$ cat src/rtl/fetch_ctrl.sv
`default_nettype none
// ============================================================================
// Module      : fetch_ctrl
// Description : Next-PC sequencer for the instruction-fetch stage. Drives the
//               PC register load enable and next value, stalls fetch on
//               icache misses, holds redirects that arrive during a miss and
//               forces recovery to the exception vector on a long miss.
// Ports       :
//   clk         in   1   clock, rising edge
//   rstn        in   1   asynchronous reset, active-high (1 = in reset)
//   pc_cur      in  32   current PC register value
//   hit         in   1   icache hit for pc_cur
//   stall       in   1   downstream hazard stall, hold PC
//   br_taken    in   1   branch resolved taken (pulse)
//   br_target   in  32   branch target
//   jmp         in   1   jump (pulse)
//   jmp_target  in  32   jump target
//   exc         in   1   exception request (pulse)
//   pc_next     out 32   value for PC register
//   pc_load     out  1   PC register write enable
//   fetch_valid out  1   instruction at pc_cur is valid this cycle
//   flush       out  1   squash younger in-flight instructions
//   timeout     out  1   miss-timeout pulse
//   miss_cnt    out 16   cycles spent in current miss
// Revision    : 1.0 - initial release
// ============================================================================
module fetch_ctrl #(
    parameter logic [31:0] RESET_PC     = 32'h0000_0000,
    parameter logic [31:0] EXC_VECTOR   = 32'h0000_0080,
    parameter int          MISS_TIMEOUT = 64
) (
    input  logic        clk,
    input  logic        rstn,
    input  logic [31:0] pc_cur,
    input  logic        hit,
    input  logic        stall,
    input  logic        br_taken,
    input  logic [31:0] br_target,
    input  logic        jmp,
    input  logic [31:0] jmp_target,
    input  logic        exc,
    output logic [31:0] pc_next,
    output logic        pc_load,
    output logic        fetch_valid,
    output logic        flush,
    output logic        timeout,
    output logic [15:0] miss_cnt
);

    localparam logic [1:0]  c_st_boot = 2'd0;
    localparam logic [1:0]  c_st_run  = 2'd1;
    localparam logic [1:0]  c_st_miss = 2'd2;
    localparam logic [15:0] c_cnt_max = 16'(MISS_TIMEOUT - 1);

    logic [1:0]  r_state,       w_state_nxt;
    logic        r_pend_valid,  w_pend_valid_nxt;
    logic        r_pend_exc,    w_pend_exc_nxt;
    logic [31:0] r_pend_target, w_pend_target_nxt;
    logic [15:0] r_miss_cnt,    w_miss_cnt_nxt;

    // Word-aligned versions of every target
    logic [31:0] w_reset_tgt;
    logic [31:0] w_exc_tgt;
    logic [31:0] w_br_tgt;
    logic [31:0] w_jmp_tgt;
    logic [31:0] w_seq_pc;
    logic        w_run_redir;
    logic [31:0] w_run_tgt;

    assign w_reset_tgt = {RESET_PC[31:2], 2'b00};
    assign w_exc_tgt   = {EXC_VECTOR[31:2], 2'b00};
    assign w_br_tgt    = {br_target[31:2], 2'b00};
    assign w_jmp_tgt   = {jmp_target[31:2], 2'b00};
    assign w_seq_pc    = pc_cur + 32'd4;

    // RUN redirect source: exception, then held redirect, then branch, then jump
    assign w_run_redir = exc | r_pend_valid | br_taken | jmp;
    assign w_run_tgt   = exc          ? w_exc_tgt     :
                         r_pend_valid ? r_pend_target :
                         br_taken     ? w_br_tgt      : w_jmp_tgt;

    assign miss_cnt = r_miss_cnt;

    always_comb begin
        pc_load           = 1'b0;
        pc_next           = w_seq_pc;
        fetch_valid       = 1'b0;
        flush             = 1'b0;
        timeout           = 1'b0;
        w_state_nxt       = r_state;
        w_pend_valid_nxt  = r_pend_valid;
        w_pend_exc_nxt    = r_pend_exc;
        w_pend_target_nxt = r_pend_target;
        w_miss_cnt_nxt    = r_miss_cnt;

        case (r_state)
            c_st_boot: begin
                pc_load     = 1'b1;
                pc_next     = w_reset_tgt;
                w_state_nxt = c_st_run;
            end

            c_st_run: begin
                if (w_run_redir) begin
                    // Redirect wins over both stall and a miss on the old path
                    pc_load          = 1'b1;
                    pc_next          = w_run_tgt;
                    flush            = 1'b1;
                    w_pend_valid_nxt = 1'b0;
                    w_pend_exc_nxt   = 1'b0;
                end else if (!hit) begin
                    w_state_nxt    = c_st_miss;
                    w_miss_cnt_nxt = 16'd0;
                end else if (stall) begin
                    fetch_valid = 1'b1;
                end else begin
                    pc_load     = 1'b1;
                    pc_next     = w_seq_pc;
                    fetch_valid = 1'b1;
                end
            end

            c_st_miss: begin
                if (!hit && (r_miss_cnt == c_cnt_max)) begin
                    // Forced recovery also absorbs any request arriving now
                    timeout          = 1'b1;
                    pc_load          = 1'b1;
                    pc_next          = w_exc_tgt;
                    flush            = 1'b1;
                    w_pend_valid_nxt = 1'b0;
                    w_pend_exc_nxt   = 1'b0;
                    w_miss_cnt_nxt   = 16'd0;
                    w_state_nxt      = c_st_run;
                end else begin
                    if (exc) begin
                        w_pend_valid_nxt  = 1'b1;
                        w_pend_exc_nxt    = 1'b1;
                        w_pend_target_nxt = w_exc_tgt;
                        flush             = 1'b1;
                    end else if ((br_taken || jmp) && !(r_pend_valid && r_pend_exc)) begin
                        // A held exception is never displaced by a branch or jump
                        w_pend_valid_nxt  = 1'b1;
                        w_pend_exc_nxt    = 1'b0;
                        w_pend_target_nxt = br_taken ? w_br_tgt : w_jmp_tgt;
                        flush             = 1'b1;
                    end
                    if (hit) begin
                        w_state_nxt    = c_st_run;
                        w_miss_cnt_nxt = 16'd0;
                    end else begin
                        w_miss_cnt_nxt = r_miss_cnt + 16'd1;
                    end
                end
            end

            default: begin
                w_state_nxt = c_st_boot;
            end
        endcase
    end

    always_ff @(posedge clk or posedge rstn) begin
        if (rstn) begin
            r_state       <= c_st_boot;
            r_pend_valid  <= 1'b0;
            r_pend_exc    <= 1'b0;
            r_pend_target <= 32'd0;
            r_miss_cnt    <= 16'd0;
        end else begin
            r_state       <= w_state_nxt;
            r_pend_valid  <= w_pend_valid_nxt;
            r_pend_exc    <= w_pend_exc_nxt;
            r_pend_target <= w_pend_target_nxt;
            r_miss_cnt    <= w_miss_cnt_nxt;
        end
    end

endmodule
`default_nettype wire

$ cat config.mk
export PLATFORM = ihp-sg13g2
export DESIGN_NAME = fetch_ctrl
export DESIGN_NICKNAME = d
export VERILOG_FILES = /design/src/rtl/fetch_ctrl.sv
export SDC_FILE = /design/constraint.sdc
export NUM_CORES = 1
export LEC_CHECK = 0
export ABC_AREA = 1
export BUFFER_PORTS_ARGS = -buffer_cell sg13g2_buf_2
export CAP_MARGIN = 0
export CELL_PAD_IN_SITES_DETAIL_PLACEMENT = 1
export CELL_PAD_IN_SITES_GLOBAL_PLACEMENT = 1
export CORE_ASPECT_RATIO = 0.8
export CORE_MARGIN = 22
export CORE_UTILIZATION = 41
export DETAILED_ROUTE_END_ITERATION = 10
export MAX_ROUTING_LAYER = Metal4
export PLACE_DENSITY_LB_ADDON = 0.1
export RECOVER_POWER = 100
export SYNTH_ARGS = -nofsm -noshare
export SYNTH_HDL_FRONTEND = slang
export SYNTH_SLANG_ARGS = --single-unit
$ cat constraint.sdc
create_clock -name clk -period 6.45 [get_ports clk]
set_clock_uncertainty 0.15 [all_clocks]
set_input_delay 0.3225 -clock clk [delete_from_list [all_inputs] [get_ports clk]]
set_output_delay 0.3225 -clock clk [all_outputs]
set_load 0.1 [all_outputs]
# Word level (Yosys, flattened, before mapping)
# Index checks and enable logic that the tools add are counted.
# totals
reg_bits	52
inputBits	103
output_inout_bits	52
word_cells	73
# op_classes
add_sub_neg	2
eq_ne	8
mux	41
n_bitwise	4
reduce_logical	13
# ops
op	n
$mux 32	7
$pmux 32 s3	1
$mux 16	4
$add 32x3->32 const B	1
$pmux 16 s2	1
$mux 1	19
$add 16x1->16 const B	1
$eq 16x6->1 const B	1
$reduce_and 3->1	4
$mux 2	4
$ne 2x2->1 const B	3
$pmux 1 s2	3
$pmux 2 s3	1
$ne 4x4->1 const B	1
$reduce_bool 2->1	2
$logic_and 1x1->1	3
$ne 3x3->1 const B	1
$or 1x1->1	3
$pmux 1 s3	1
$eq 2x1->1 const B	1
$eq 2x2->1 const B	1
$logic_not 1->1	2
$logic_not 2->1	1
$logic_or 1x1->1	1
$not 1->1	1

# Logic depth before layout (Yosys ltp)
# Gate-level depths: netlist (run 1).
# logic_depth
ltp_word	7
depth_mapped	15
mapped_depth_nobuf	14

# Worst setup path before layout (run 1)
# No wires, ideal clock.
# synth_timing
kind	register -> output
startpoint	register r_miss_cnt[0], in the netlist miss_cnt[0]
endpoint	output port pc_next[10]
arrival_ns	2.875
t_required_ns	5.977
slack_ns	3.103
stages_incl_launch_ff	11
n_path_buf	1
cell_sequence	dfrbpq_1 nand3_1 nor2b_1 nand3_1 inv_1 nand4_1 nor2_1 nor2_1 inv_1 buf_1 o21ai_1
# synth_between
elab_chain_len	4
# synth_lines
element	line_no	rtl
from (decl)	59	logic [15:0] r_miss_cnt, w_miss_cnt_nxt;
from (signal assigned)	174	r_miss_cnt <= w_miss_cnt_nxt;
$eq 16x6->1	124	if (!hit && (r_miss_cnt == c_cnt_max)) begin
$logic_and 1x1->1	124	
$mux 32	124	
$pmux 32 s3	96	case (r_state)
to (decl)	42	output logic [31:0] pc_next,
# Every way passes these cells.

# Worst setup path after layout (run 1)
# layout_timing
startpoint	input port pc_cur[2]
endpoint	output port pc_next[28]
# layout_between
elab_chain_len	3
elab_cells_between_ends	4
cone_classes	1 x add/sub; 3 x mux
# layout_lines
element	line_no	rtl
from (decl)	34	input logic [31:0] pc_cur,
$add 32x3->32 *	74	assign w_seq_pc = pc_cur + 32'd4;
$mux 32 (on tied branches)	124, 104	
$pmux 32 s3 *	96	
# Mark *: on every way between the ends. The rest lies on a longest branch, timed or not.

==> flow_results.org, run 1 <==
** Place
- Quantity of I/O buffers inserted on ports :: 150
- The placed instances occupy a cell area of 8070 µm².
- Cell Count Post-Placement :: 684
- Final weighted congestion of routability-driven global placement :: 0.715
- Detailed placer's ending HPWL :: 16,000 µm

** Drt
- Wirelength per Cell :: 26.8 µm
- The detailed router put a total of 10,600 µm of wire on Metal2.
- The count of nets left with antenna violations once routing finished came out at 0.
- Total Routed Length :: 18,700 µm
- Post-detailed-route via-to-cell ratio :: 5.68
- Number of remaining DRC errors :: 0
- Routed via count :: 3,973
- Metal3 WL :: 7730 µm
- Metal4 Routed Length :: 376 µm
- The first routing iteration left 132 violations.
- Number of search-and-repair iterations in the first detailed-routing pass :: 4

** Finish
- Diodes inserted :: 0
- After filler insertion, the fill cell instance count of the layout stands at 1,192.
- Cells fill 52.8% of the core in the end.
- Of the cells placed in the final design, the portion with a size suffix greater than 1 is 16.6%.
- With fillers left out, the area of the finished cells amounts to 8190 µm².
- For this run, the number of standard cells in the final layout without fillers is 699.
- Post-layout net count :: 798
- The area growth from synthesis to layout is 23.6%.

** Clock tree
- Clk root buf :: buf_8
- Number of H-tree branching levels :: 3
- Counting every sink on the clock net gives 50.
- In this run, post-CTS repair resized a total of 0 instances.
- Clk Latency, worst-skew pair :: 0.17 ns
- The clock passes through at most 2 buffers.
- Hold buffers post-CTS :: 0
- Number of setup buffers added after CTS :: 0
- Clock-pin slew was measured on the worst setup and hold paths at 0.03 ns.
- TritonCTS built the clock tree.
- In this run, CTS created clock tree buffers numbering 9.

** Timing
- The max-fanout violation count is 0.
- Remaining max-slew budget at the tightest pin :: 73.7%
- Transition time at the pin with the least slew margin :: 0.658 ns
- The number of endpoints with negative hold slack in the final report is 0.
- Summed over all failing endpoints, the final setup total negative slack is 0 ns.
- Setup repair after global routing left no endpoint under its margin.
- Final worst path period need :: 4.34 ns
- The final number of max-transition violations was 0.
- Setup violations remaining at the end of the flow were counted as 0.
- Final period utilization :: 67.3%
- Derived from the worst setup path, the maximum achievable clock frequency is 0.230 GHz.

** Worst setup path
- The critical path contains buffers and inverters numbering 2 combined.
- Largest fanout on the critical path :: 8
- Category of the most critical setup path :: in2out
- The signal on the critical path passes through buf_2 -> nand2_2 -> nor3_2 -> nand4_1 -> nor3_1 -> nand4_1 -> nor3_1 -> nand4_1 -> nor3_1 -> nand4_1 -> nor3_1 -> a21oi_1 -> o21ai_1 -> buf_1.
- Data required, critical path :: 5.98 ns
- STA classifies the critical path endpoint as an output pin.
- Cell type group with the largest total delay on the critical path :: simple AND/OR/NAND/NOR gates
- Delay of the slowest cell on the worst path :: 0.60 ns
- The slowest stage of the critical path belongs to the cell nor3_1.
- Data arrival time of the critical path :: 3.87 ns
- STA classifies the critical path startpoint as an input pin.

** Yosys
- Most numerous cell types in the synthesized netlist :: nand2_1, o21ai_1, inv_1
- Synth Instances :: 520
- Synthesis produced a netlist with a net count of 623.
- Post-synthesis cell type with the largest combined area :: dfrbpq_1
- The number of different library cells used by synthesis comes to 25.
- Dominant cells by area after synthesis :: dfrbpq_1, o21ai_1, nand2_1
- Dividing the synthesized area by the synthesized cell count gives 12.7 µm².
- Proportion of synthesized chip area in sequential cells :: 37.0%
- Among all flip-flop cells after synthesis, the most frequent one is dfrbpq_1.
- In this run the cell area of the synthesized design comes to 6630 µm².
- For this run, the number of Yosys warnings is 1.
- Area share of the leading cell type in the synthesized netlist :: 37.0%
- After synthesis the netlist holds a flip-flop and latch count of 50.

** Pwr
- The analysis attributes to cell leakage a power of 422 nW.
- In this run, the combinational gates consume 48.5% of the power.
- Internal :: 0.805 mW
- Net Sw Frac :: 45.3%
- Largest voltage drop on the vdd net :: 5330 µV
- Design Power :: 1.47 mW
- The analysis attributes to net switching a power of 0.668 mW.
- Registers are responsible for 38.7% of the overall power.
- Power share of the clock group :: 12.8%
- PwrDens :: 180 nW/µm²

** Global routing
- Initial antenna violation count :: 0
- Gr usage total :: 11.9%
- Wire length of the first global-routing pass :: 28,700 µm
- After global routing the overflow that remains totals 0.
- Via count of the first global-routing pass :: 4,265
- Entering global routing, the biggest net connects 9 pins.

** Min path
- Path category of the worst min-delay check :: reg2reg

** Floorplan
- The initial utilization of the core area, before any placement, comes to 42.7%.
- Tapcell Cnt :: 0
- Site Rows :: 29
- Count of pins on the block boundary :: 155
- Die height :: 158 µm
- Measured along the x axis, the die boundary spans 186 µm.
- Area of the core :: 15,500 µm²
- The floorplan step defined a die boundary enclosing 29,400 µm².

** Run
- Number of max-cap violations :: 0

** Outcome
- The flow ran to the end, and the final reports show no timing, DRC or antenna violations.
-- placed cells by master, fill, tap and decap left out, types with 4 or more instances in the layout --
master    netlist  layout
xnor2_1         4       4
nand2b_1        6       6
buf_8           1       9
a21oi_1        15      15
nand2_1        88      88
nor3_1         20      24
nand2_2         4       4
mux2_1         29      29
nor2b_1         8       8
inv_1          62      68
nor2_1         43      43
dfrbpq_1       50      50
nand3_1        42      42
buf_1          25      90
buf_2           0     101
a21o_1          9       9
and2_1          4       4
o21ai_1        88      88
nand4_1         5       5
-- power groups by stage --
stage / sequential [mW] / clock [mW] / combinational [mW]
after floorplan: 0.596 / 0 / 0.537
after detailed placement: 0.574 / 0 / 0.741
final: 0.569 / 0.188 / 0.715
after CTS: 0.570 / 0.191 / 0.744
after global routing: 0.575 / 0.201 / 0.771
after global placement: 0.571 / 0 / 0.724
-- sequential cells by signal, indices dropped and copies added (netlist names) --
register,count
miss_cnt,16
r_state,2
r_pend_valid,1
r_pend_exc,1
r_pend_target,30
-- worst paths after layout --
path                        startpoint  slack, ns                end  depth (start not counted)
max                          pc_cur[2]       2.11        pc_next[28]                         14
min                         r_pend_exc       0.15         r_pend_exc                          2
max reg2reg                miss_cnt[0]       3.98  r_pend_target[15]                         15
min reg2reg                 r_pend_exc       0.15         r_pend_exc                          2
max in group asynchronous         rstn       5.10  r_pend_target[30]                          5
min in group asynchronous         rstn       0.31       miss_cnt[13]                          2
-- metrics by stage --
stage          worst slack [ns]  hold WS, ns
2_1_floorplan              3.10        0.118
3_3_place_gp               2.90        0.129
3_5_place_dp               2.75        0.144
4_1_cts                    2.74        0.154
5_1_grt                    1.59        0.174
6_report                   2.11        0.152
-- tightest hold or removal path, stage by stage (launching register included) --
cell	delay (ns)
dfrbpq_1	0.18
nand2_1	0.04
o21ai_1	0.05
-- kinds of logic after synthesis --
kind of cell / after synthesis / share of synthesized area [%]
compound gates: 112 / 15.8
xor+xnor: 5 / 1.10
buf+inv: 90 / 8.52
flops: 50 / 37.0
mux: 29 / 7.94
simple gates: 234 / 29.7
-- layout make-up --
class,count,area [µm²],area share (%)
clock buffer,9,212,2.59
clock inverter,6,32.7,0.399
timing repair buffer,191,1570,19.2
sequential,50,2450,29.9
inverter,63,345,4.21
multi-input combinational,380,3580,43.7
-- metal layers --
| layer | share of wire, % | track usage, % |
|---|---|---|
| Metal2 | 57 | 23.2 |
| Metal3 | 41 | 12.2 |
| Metal4 | 2.0 | 0.0316 |
| Metal5 | 0 | - |
Power figures use the tool's default switching activity.
==> run 2: changes to the inputs <==
--- a/config.mk
+++ b/config.mk
@@ -12,7 +12,7 @@
 export CELL_PAD_IN_SITES_GLOBAL_PLACEMENT = 1
 export CORE_ASPECT_RATIO = 0.8
 export CORE_MARGIN = 22
-export CORE_UTILIZATION = 41
+export CORE_UTILIZATION = 34
 export DETAILED_ROUTE_END_ITERATION = 10
 export MAX_ROUTING_LAYER = Metal4
 export PLACE_DENSITY_LB_ADDON = 0.1
==> constraint.sdc (replaced) <==
create_clock -name clk -period 3.7 [get_ports clk]
set_clock_uncertainty 0.15 [all_clocks]
set_input_delay 0.185 -clock clk [delete_from_list [all_inputs] [get_ports clk]]
set_output_delay 0.185 -clock clk [all_outputs]
set_load 0.1 [all_outputs]
==> flow_results.org, run 2 (synthesis gave the netlist of run 1 again) <==
** Timing
- The final setup violation count came to 0 (unchanged).
- Final period utilization :: 85.9%
- The number of endpoints with negative hold slack in the final report was 0 (unchanged).
- Transition time at the pin with the least slew margin :: 0.449 ns (-0.210 ns)
- The final number of max-transition violations was 0 (unchanged).
- Top achievable clock speed :: 0.315 GHz
- Fin worst setup slack :: 0.524 ns (-1.58 ns)
- Hold WS :: 0.142 ns (-0.00967 ns)
- Setup repair after global routing missed its margin :: no
- The max-fanout violation count came to 0 (unchanged).
- Final worst path period need :: 3.18 ns
- Remaining max-slew budget at the tightest pin :: 82.1% (+8.4 points)
- Setup_tns :: 0 ns (unchanged)

** Worst setup path
- Startpoint of the most critical register-to-register path :: miss_cnt[0]
- Largest fanout on the critical path :: 8 (unchanged)
- Critical-path top delay cell :: nor3_2
- Critical Path End Type :: output pin
- Data arrival time of the critical path :: 2.84 ns (-1.03 ns)
- Category of the most critical setup path :: in2out
- Worst Path Buf+Inv :: 2 (unchanged)
- Delay of the slowest cell on the worst path :: 0.34 ns (-0.26 ns)
- Data required, critical path :: 3.37 ns (-2.61 ns)
- Walking the worst path, the cells encountered are buf_2 -> nand2_2 -> nor3_2 -> nand4_1 -> nor3_2 -> nand4_1 -> nor3_2 -> nand4_1 -> nor3_2 -> nand4_1 -> nor3_2 -> nand2_1 -> nand2_1 -> nand3_1 -> nand2_1 -> buf_2.
- The cell family contributing the most delay on the critical path is simple AND/OR/NAND/NOR gates.
- The cell count of the worst reg-to-reg path is 15 (unchanged).
- The setup slack on the worst flop-to-flop path is 1.37 ns (-2.61 ns).
- By instance count, the cell type seen most on the critical path is nor3_2.
- R2r endpoint :: r_pend_target[13]
- Critical path launch point type :: input pin

** Finish
- The final antenna diode count came to 0 (unchanged).
- The top cell types in the final layout, fill and taps aside, are buf_2, nand2_1, buf_1.
- Final non-filler cell area :: 8250 µm² (+0.71%)
- The total number of nets in the final design was 802 (+0.50%).
- The core utilization of the finished layout was 43.7% (-9.1 points).
- The share of layout cells above drive strength 1 was 17.4% (+0.76 points).
- The library cell used most frequently in the layout, excluding fill and tap cells, is buf_2.
- Layout overhead on the synthesized area :: 24.5%
- The number of flip-flops in the largest register came to 30 (unchanged).
- r_pend_target holds more flip-flops than any other register.

** Global routing
- Wire length of the first global-routing pass :: 28,800 µm (+0.38%)
- Grt ovf :: 0 (unchanged)
- The global routing usage summed across all routing layers is 10.3% (-1.6 points).
- Initial antenna violation count :: 0 (unchanged)
- The number of global-route vias before repair was 4,324 (+1.4%).
- The maximum number of pins on one net before global-route repair is 9 (unchanged).

** Min path
- WHS Endpoint :: r_pend_exc
- Startpoint of the worst hold path :: exc
- Path category of the worst min-delay check :: in2reg
- Cell depth of the worst hold path :: 3 (+1)

** Place
- Placed inst area :: 8090 µm² (+0.36%)
- Detailed placer's ending HPWL :: 16,000 µm (about the same)
- The worst setup timing slack at the placement stage came to 0.406 ns (-2.34 ns).
- The quantity of I/O buffers inserted on ports is 150 (unchanged).
- Final weighted congestion of routability-driven global placement :: 0.672 (-6.0%)

** Clock tree
- Number of CTS-inserted buffers :: 9 (unchanged)
- Clock tree synthesis selected as its root buffer the cell buf_8.
- The clock transition at the registers of the reported paths came to 0.03 ns (about the same).
- The number of buffers on the longest clock path is 2 (unchanged).
- The cts-stage hold buffer count came to 0 (unchanged).
- # resized after CTS :: 0 (unchanged)
- The buffer count from post-CTS setup fixing was 0 (unchanged).
- TritonCTS built the clock tree.
- The count of clock tree sinks came to 50 (unchanged).
- Number of H-tree branching levels :: 3 (unchanged)
- The clock latency at the later pin of the worst-skew pair is 0.18 ns (about the same).

** Pwr
- Static Leak :: 630 nW (+49%)
- The power density normalized to cell area was 310 nW/µm² (+72%).
- The largest voltage drop on the vdd net is 8230 µV (+54%).

** Drt
- The post-detailed-route DRC marker count was 0 (unchanged).
- Iteration-0 DRC count of the detailed router :: 162 (+23%)
- Total Routed Length :: 18,600 µm (-0.65%)
- The via count came to 3,908 (-1.6%).
- Post-detailed-route via-to-cell ratio :: 5.56 (-2.2%)
- Metal3 WL :: 8420 µm (+8.9%)
- The wire length on Metal4 is 194 µm (-48%).
- The number of iterations in the first detailed-routing pass is 4 (unchanged).
- Number of antenna-violating nets in the routed design :: 0 (unchanged)
- The routed length on Metal2 came to 10,000 µm (-5.9%).
- The wire length per cell came to 26.5 µm (-1.2%).

** Run
- The number of maximum-capacitance constraint violations is 0 (unchanged).

** Floorplan
- Effective utilization at floorplan :: 35.1% (-7.6 points)
- Chip Width :: 200 µm (+7.5%)
- Die height :: 169 µm (+7.1%)
- Site Rows :: 32 (+10%)
- The I/O pin total came to 155 (unchanged).
- The inserted tap cell count came to 0 (unchanged).
- Die area :: 33,800 µm² (+15%)
- Area of the core :: 18,900 µm² (+22%)

** Outcome
- Result of the run :: finished clean
-- run 2: cell count changes in the layout (fill, tap and decap cells not counted), sizes merged --
cell	previous run	this run
buf	200	204
-- run 2: per-stage QoR --
stage / std cells / power [mW]
6_report: 703 / 2.56
5_1_grt: 703 / 2.71
4_1_cts: 703 / 2.62
3_5_place_dp: 688 / 2.29
3_3_place_gp: 688 / 2.27
2_1_floorplan: 520 / 1.97
-- run 2: worst max path at each step --
stage                            from     endpoint  slack, ns  cells past startpoint
after CTS                   pc_cur[2]  pc_next[30]       0.40                     16
after global routing        pc_cur[2]  pc_next[30]       0.06                     16
after global placement      pc_cur[2]  pc_next[30]       0.51                     16
final                       pc_cur[2]  pc_next[29]       0.52                     16
after detailed placement    pc_cur[2]  pc_next[30]       0.41                     16
after floorplan           miss_cnt[0]  pc_next[10]       0.49                     10
-- run 2: routing by layer --
metal	vias to the layer above	share of wire (%)	GRT usage, %
Metal4	0	1.0	0
Metal2	1748	54	18.3
Metal5	-	0	-
Metal1	2121	-	-
Metal3	39	45	12.0
-- run 2: power breakdown --
part / internal (mW) / switching, mW
Combinational: 0.271 / 0.972
Sequential: 0.952 / 0.0383
Clock: 0.184 / 0.140
-- run 2: layout make-up --
type	instances	area [µm²]
fill	1442	10600
inverter	63	345
clock inverter	6	32.7
sequential	50	2450
multi-input combinational	380	3610
timing repair buffer	195	1610
clock buffer	9	212
-- run 2: worst register-to-register path: stages (launching register included) --
cell,delay (ns)
dfrbpq_1,0.23
nand3_1,0.11
nor2b_1,0.10
nand3_1,0.08
inv_1,0.06
nand4_1,0.13
nand2_1,0.12
nor2_1,0.05
a21oi_1,0.13
inv_1,0.07
nor2_1,0.22
buf_1,0.20
buf_1,0.19
buf_1,0.19
nand3_1,0.10
o21ai_1,0.06
==> run 3: changes to the inputs <==
--- a/config.mk
+++ b/config.mk
@@ -5,14 +5,13 @@
 export SDC_FILE = /design/constraint.sdc
 export NUM_CORES = 1
 export LEC_CHECK = 0
-export ABC_AREA = 1
+export ABC_AREA = 0
 export BUFFER_PORTS_ARGS = -buffer_cell sg13g2_buf_2
 export CAP_MARGIN = 0
 export CELL_PAD_IN_SITES_DETAIL_PLACEMENT = 1
 export CELL_PAD_IN_SITES_GLOBAL_PLACEMENT = 1
 export CORE_ASPECT_RATIO = 0.8
-export CORE_MARGIN = 22
-export CORE_UTILIZATION = 34
+export CORE_UTILIZATION = 37
 export DETAILED_ROUTE_END_ITERATION = 10
 export MAX_ROUTING_LAYER = Metal4
 export PLACE_DENSITY_LB_ADDON = 0.1
==> flow_results.org, run 3 <==
** Finish
- Compared with the post-synthesis result, the final layout area differs by 18.3%.
- Most used cells in the layout excluding fill and tap cells :: buf_2, buf_1, mux2_1
- Post-layout net count :: 743 (-7.4%)
- Share of post-route cells with drive strength above 1 :: 17.2% (-0.12 points)
- Max reg flops :: 30 (unchanged)
- Commonest non-fill, non-tap cell in the layout :: buf_2
- The final design instance area without fill came to 8740 µm² (+6.0%).
- Register with the most flip-flops :: r_pend_target
- Diodes inserted :: 0 (unchanged)

** Yosys
- The yosys synthesis warning count was 1 (unchanged).
- Top flip-flop cell by instance count after synthesis :: dfrbpq_1
- Synthesized netlist net count :: 580 (-6.9%)
- Proportion of synthesized chip area in sequential cells :: 33.1% (-3.8 points)
- The netlist area before placement is 7390 µm² (+12%).
- The biggest area contributor in the post-synthesis netlist is dfrbpq_1.
- In the post-synthesis netlist, the cell with the most instances is mux2_1.
- The number of register bits inferred by synthesis was 50 (unchanged).
- Post-synth cell types :: 32 (+28%)
- The proportion of netlist area held by the largest area contributor came to 33.1% (-3.8 points).
- Most numerous cell types in the synthesized netlist :: mux2_1, dfrbpq_1, o21ai_1
- The mean area per synthesized cell is 15.5 µm² (+22%).
- Yosys attributes the largest share of cell area to dfrbpq_1, mux2_1, o21ai_1.
- The synthesized netlist cell count was 477 (-8.3%).

** Drt
- The via count is 3,792 (-3.0%).
- Number of antenna-violating nets in the routed design :: 0 (unchanged)
- Iteration-0 DRC count of the detailed router :: 156 (-3.7%)
- Metal4 Routed Length :: 57 µm (-71%)
- The routed length on Metal2 was 9710 µm (-3.0%).
- The post-detailed-route DRC marker count is 0 (unchanged).
- The mean number of vias per cell came to 5.89 (+5.9%).
- The wire length reported by the detailed router came to 18,600 µm (about the same).
- The wire length per cell is 28.9 µm (+9.2%).
- Number of search-and-repair iterations in the first detailed-routing pass :: 4 (unchanged)
- Metal3 WL :: 8860 µm (+5.2%)

** Outcome
- The flow ran to the end, and the final reports show no timing, DRC or antenna violations.

** Global routing
- Largest net degree at the start of global routing :: 9 (unchanged)
- Via count of the first global-routing pass :: 4,330 (+0.14%)
- The global routing usage summed across all routing layers was 10.9% (+0.64 points).
- The initial antenna violation count came to 0 (unchanged).
- The total overflow reported by the global router came to 0 (unchanged).
- Wire length of the first global-routing pass :: 28,900 µm (+0.17%)

** Clock tree
- The cts-stage hold buffer count came to 0 (unchanged).
- # resized after CTS :: 0 (unchanged)
- Clk root buf :: buf_8
- Number of H-tree branching levels :: 3 (unchanged)
- The clock latency at the later pin of the worst-skew pair came to 0.17 ns (about the same).
- Clock Sinks :: 50 (unchanged)
- Number of setup buffers added after CTS :: 0 (unchanged)
- The number of buffers on the longest clock path came to 2 (unchanged).
- The total CTS buffers came to 9 (unchanged).
- Clock-pin slew on the worst setup and hold paths :: 0.03 ns (about the same)
- Clock tree from TritonCTS :: built

** Worst setup path
- STA classifies the critical path endpoint as an output pin.
- Critical path launch point type :: flop
- Data arrival time of the critical path :: 2.14 ns (-0.70 ns)
- Largest fanout on the critical path :: 8 (unchanged)
- Cells traversed along the worst timing path :: or4_1 -> nor3_1 -> and3_1 -> a21o_1 -> buf_1 -> buf_1 -> o21ai_1 -> buf_1
- Category of the most critical setup path :: reg2out
- The stage delay of the slowest cell on the critical path was 0.31 ns (-0.03 ns).
- Data required, critical path :: 3.37 ns (about the same)
- Counting stages on the worst path, the most repeated cell is buf_1.
- Critical-path top delay cell :: buf_1
- Cell type group with the largest total delay on the critical path :: buffers and inverters
- The worst path buffer plus inverter count was 3 (+1).

** Floorplan
- Site Rows :: 33 (+3.1%)
- The inserted tap cell count was 0 (unchanged).
- The y dimension of the die was 161 µm (-4.4%).
- Area of the core :: 19,600 µm² (+4.1%)
- The I/O pin total is 155 (unchanged).
- Chip Width :: 193 µm (-3.5%)
- The starting density of the core was 37.6% (+2.5 points).
- Die area :: 31,200 µm² (-7.8%)

** Timing
- The final setup violation count was 0 (unchanged).
- Transition time at the pin with the least slew margin :: 0.650 ns (+0.201 ns)
- Setup repair after global routing left no endpoint under its margin.
- Remaining max-slew budget at the tightest pin :: 74.1% (-8.0 points)
- The final number of max-transition violations is 0 (unchanged).
- Final worst path period need :: 2.48 ns (-0.700 ns)
- The max-fanout violation count was 0 (unchanged).
- Final period utilization :: 66.9% (-19 points)
- Setup_tns :: 0 ns (unchanged)
- The number of endpoints with negative hold slack in the final report came to 0 (unchanged).
- The highest attainable clock frequency came to 0.404 GHz (+28%).

** Pwr
- The cell leakage power came to 665 nW (+5.5%).
- The power density normalized to cell area came to 168 nW/µm² (-46%).
- The largest voltage drop on the vdd net is 3000 µV (-64%).

** Place
- The cell area after placement was 8610 µm² (+6.4%).
- The placed wire-length estimate came to 15,700 µm (-1.8%).
- The quantity of I/O buffers inserted on ports came to 150 (unchanged).
- Final weighted congestion of routability-driven global placement :: 0.646 (-3.8%)

** Min path
- Path category of the worst min-delay check :: in2reg

** Run
- The number of maximum-capacitance constraint violations is 0 (unchanged).
[run 3: changes by cell type in the layout (fill, tap and decap cells not counted), sizes merged, moves of 10 or more]
cell,change
mux2,+61
nand2,-49
inv,-43
o21ai,-38
nand3,-31
and2,+30
nor2,-21
xnor2,+17
nor3,-14
or3,+10
[run 3: layout make-up]
cell class	count	area, µm²
clock buffer	9	212
sequential	50	2450
timing repair buffer	189	1550
multi-input combinational	370	4390
inverter	20	111
fill	1447	10900
clock inverter	6	32.7
[run 3: worst reg2reg max path: cells and delay by family (launching register included)]
family | cells | stage delay, ns
buf+inv | 2 | 0.50
flops | 1 | 0.22
mux | 1 | 0.22
simple gates | 3 | 0.59
compound gates | 1 | 0.22
[run 3: kinds of logic (layout without fill, tap and decap cells)]
kind of cell              after synthesis  after routing  synth area share [%]
DFF                                    50             50                  33.1
buffers and inverters                  57            224                  7.19
xor gates and xnor gates               31             31                  6.09
AOI/OAI and AO/OA                      77             77                  9.84
and+or+nand+nor                       172            172                  21.6
muxes                                  90             90                  22.1
[run 3: path summary, 6_finish.rpt]
path	depth (start not counted)	to	slack, ns	start
max	8	pc_next[11]	1.22	miss_cnt[12]
min	3	r_state[0]	0.13	jmp
max reg2reg	7	r_pend_target[11]	1.69	miss_cnt[8]
min reg2reg	1	r_pend_target[3]	0.17	r_pend_target[3]
max in group asynchronous	5	r_pend_target[3]	2.48	rstn
min in group asynchronous	2	r_pend_target[26]	0.17	rstn
[run 3: power breakdown]
group / switching (mW) / internal [mW]
sequential: 0.0143 / 0.788
combinational: 0.226 / 0.114
clock: 0.141 / 0.184
[run 3: metal layers]
metal	GRT usage, %	share of wire [%]	vias up
Metal5	-	0	-
Metal1	-	-	2016
Metal3	13.5	48	10
Metal4	0	0.31	0
Metal2	18.6	52	1766
[run 3: stage by stage]
step / cells / utilization (%) / setup WS (ns) / hold WS [ns] / power, mW
finish: 644 / 44.5 / 1.22 / 0.129 / 1.47
global route: 644 / 44.5 / 0.975 / 0.128 / 1.53
CTS: 644 / 45.1 / 1.29 / 0.121 / 1.49
detailed placement: 629 / 43.9 / 1.50 / 0.162 / 1.16
global placement: 629 / 43.9 / 1.50 / 0.159 / 1.16
floorplan: 477 / - / 1.39 / 0.147 / 1.06
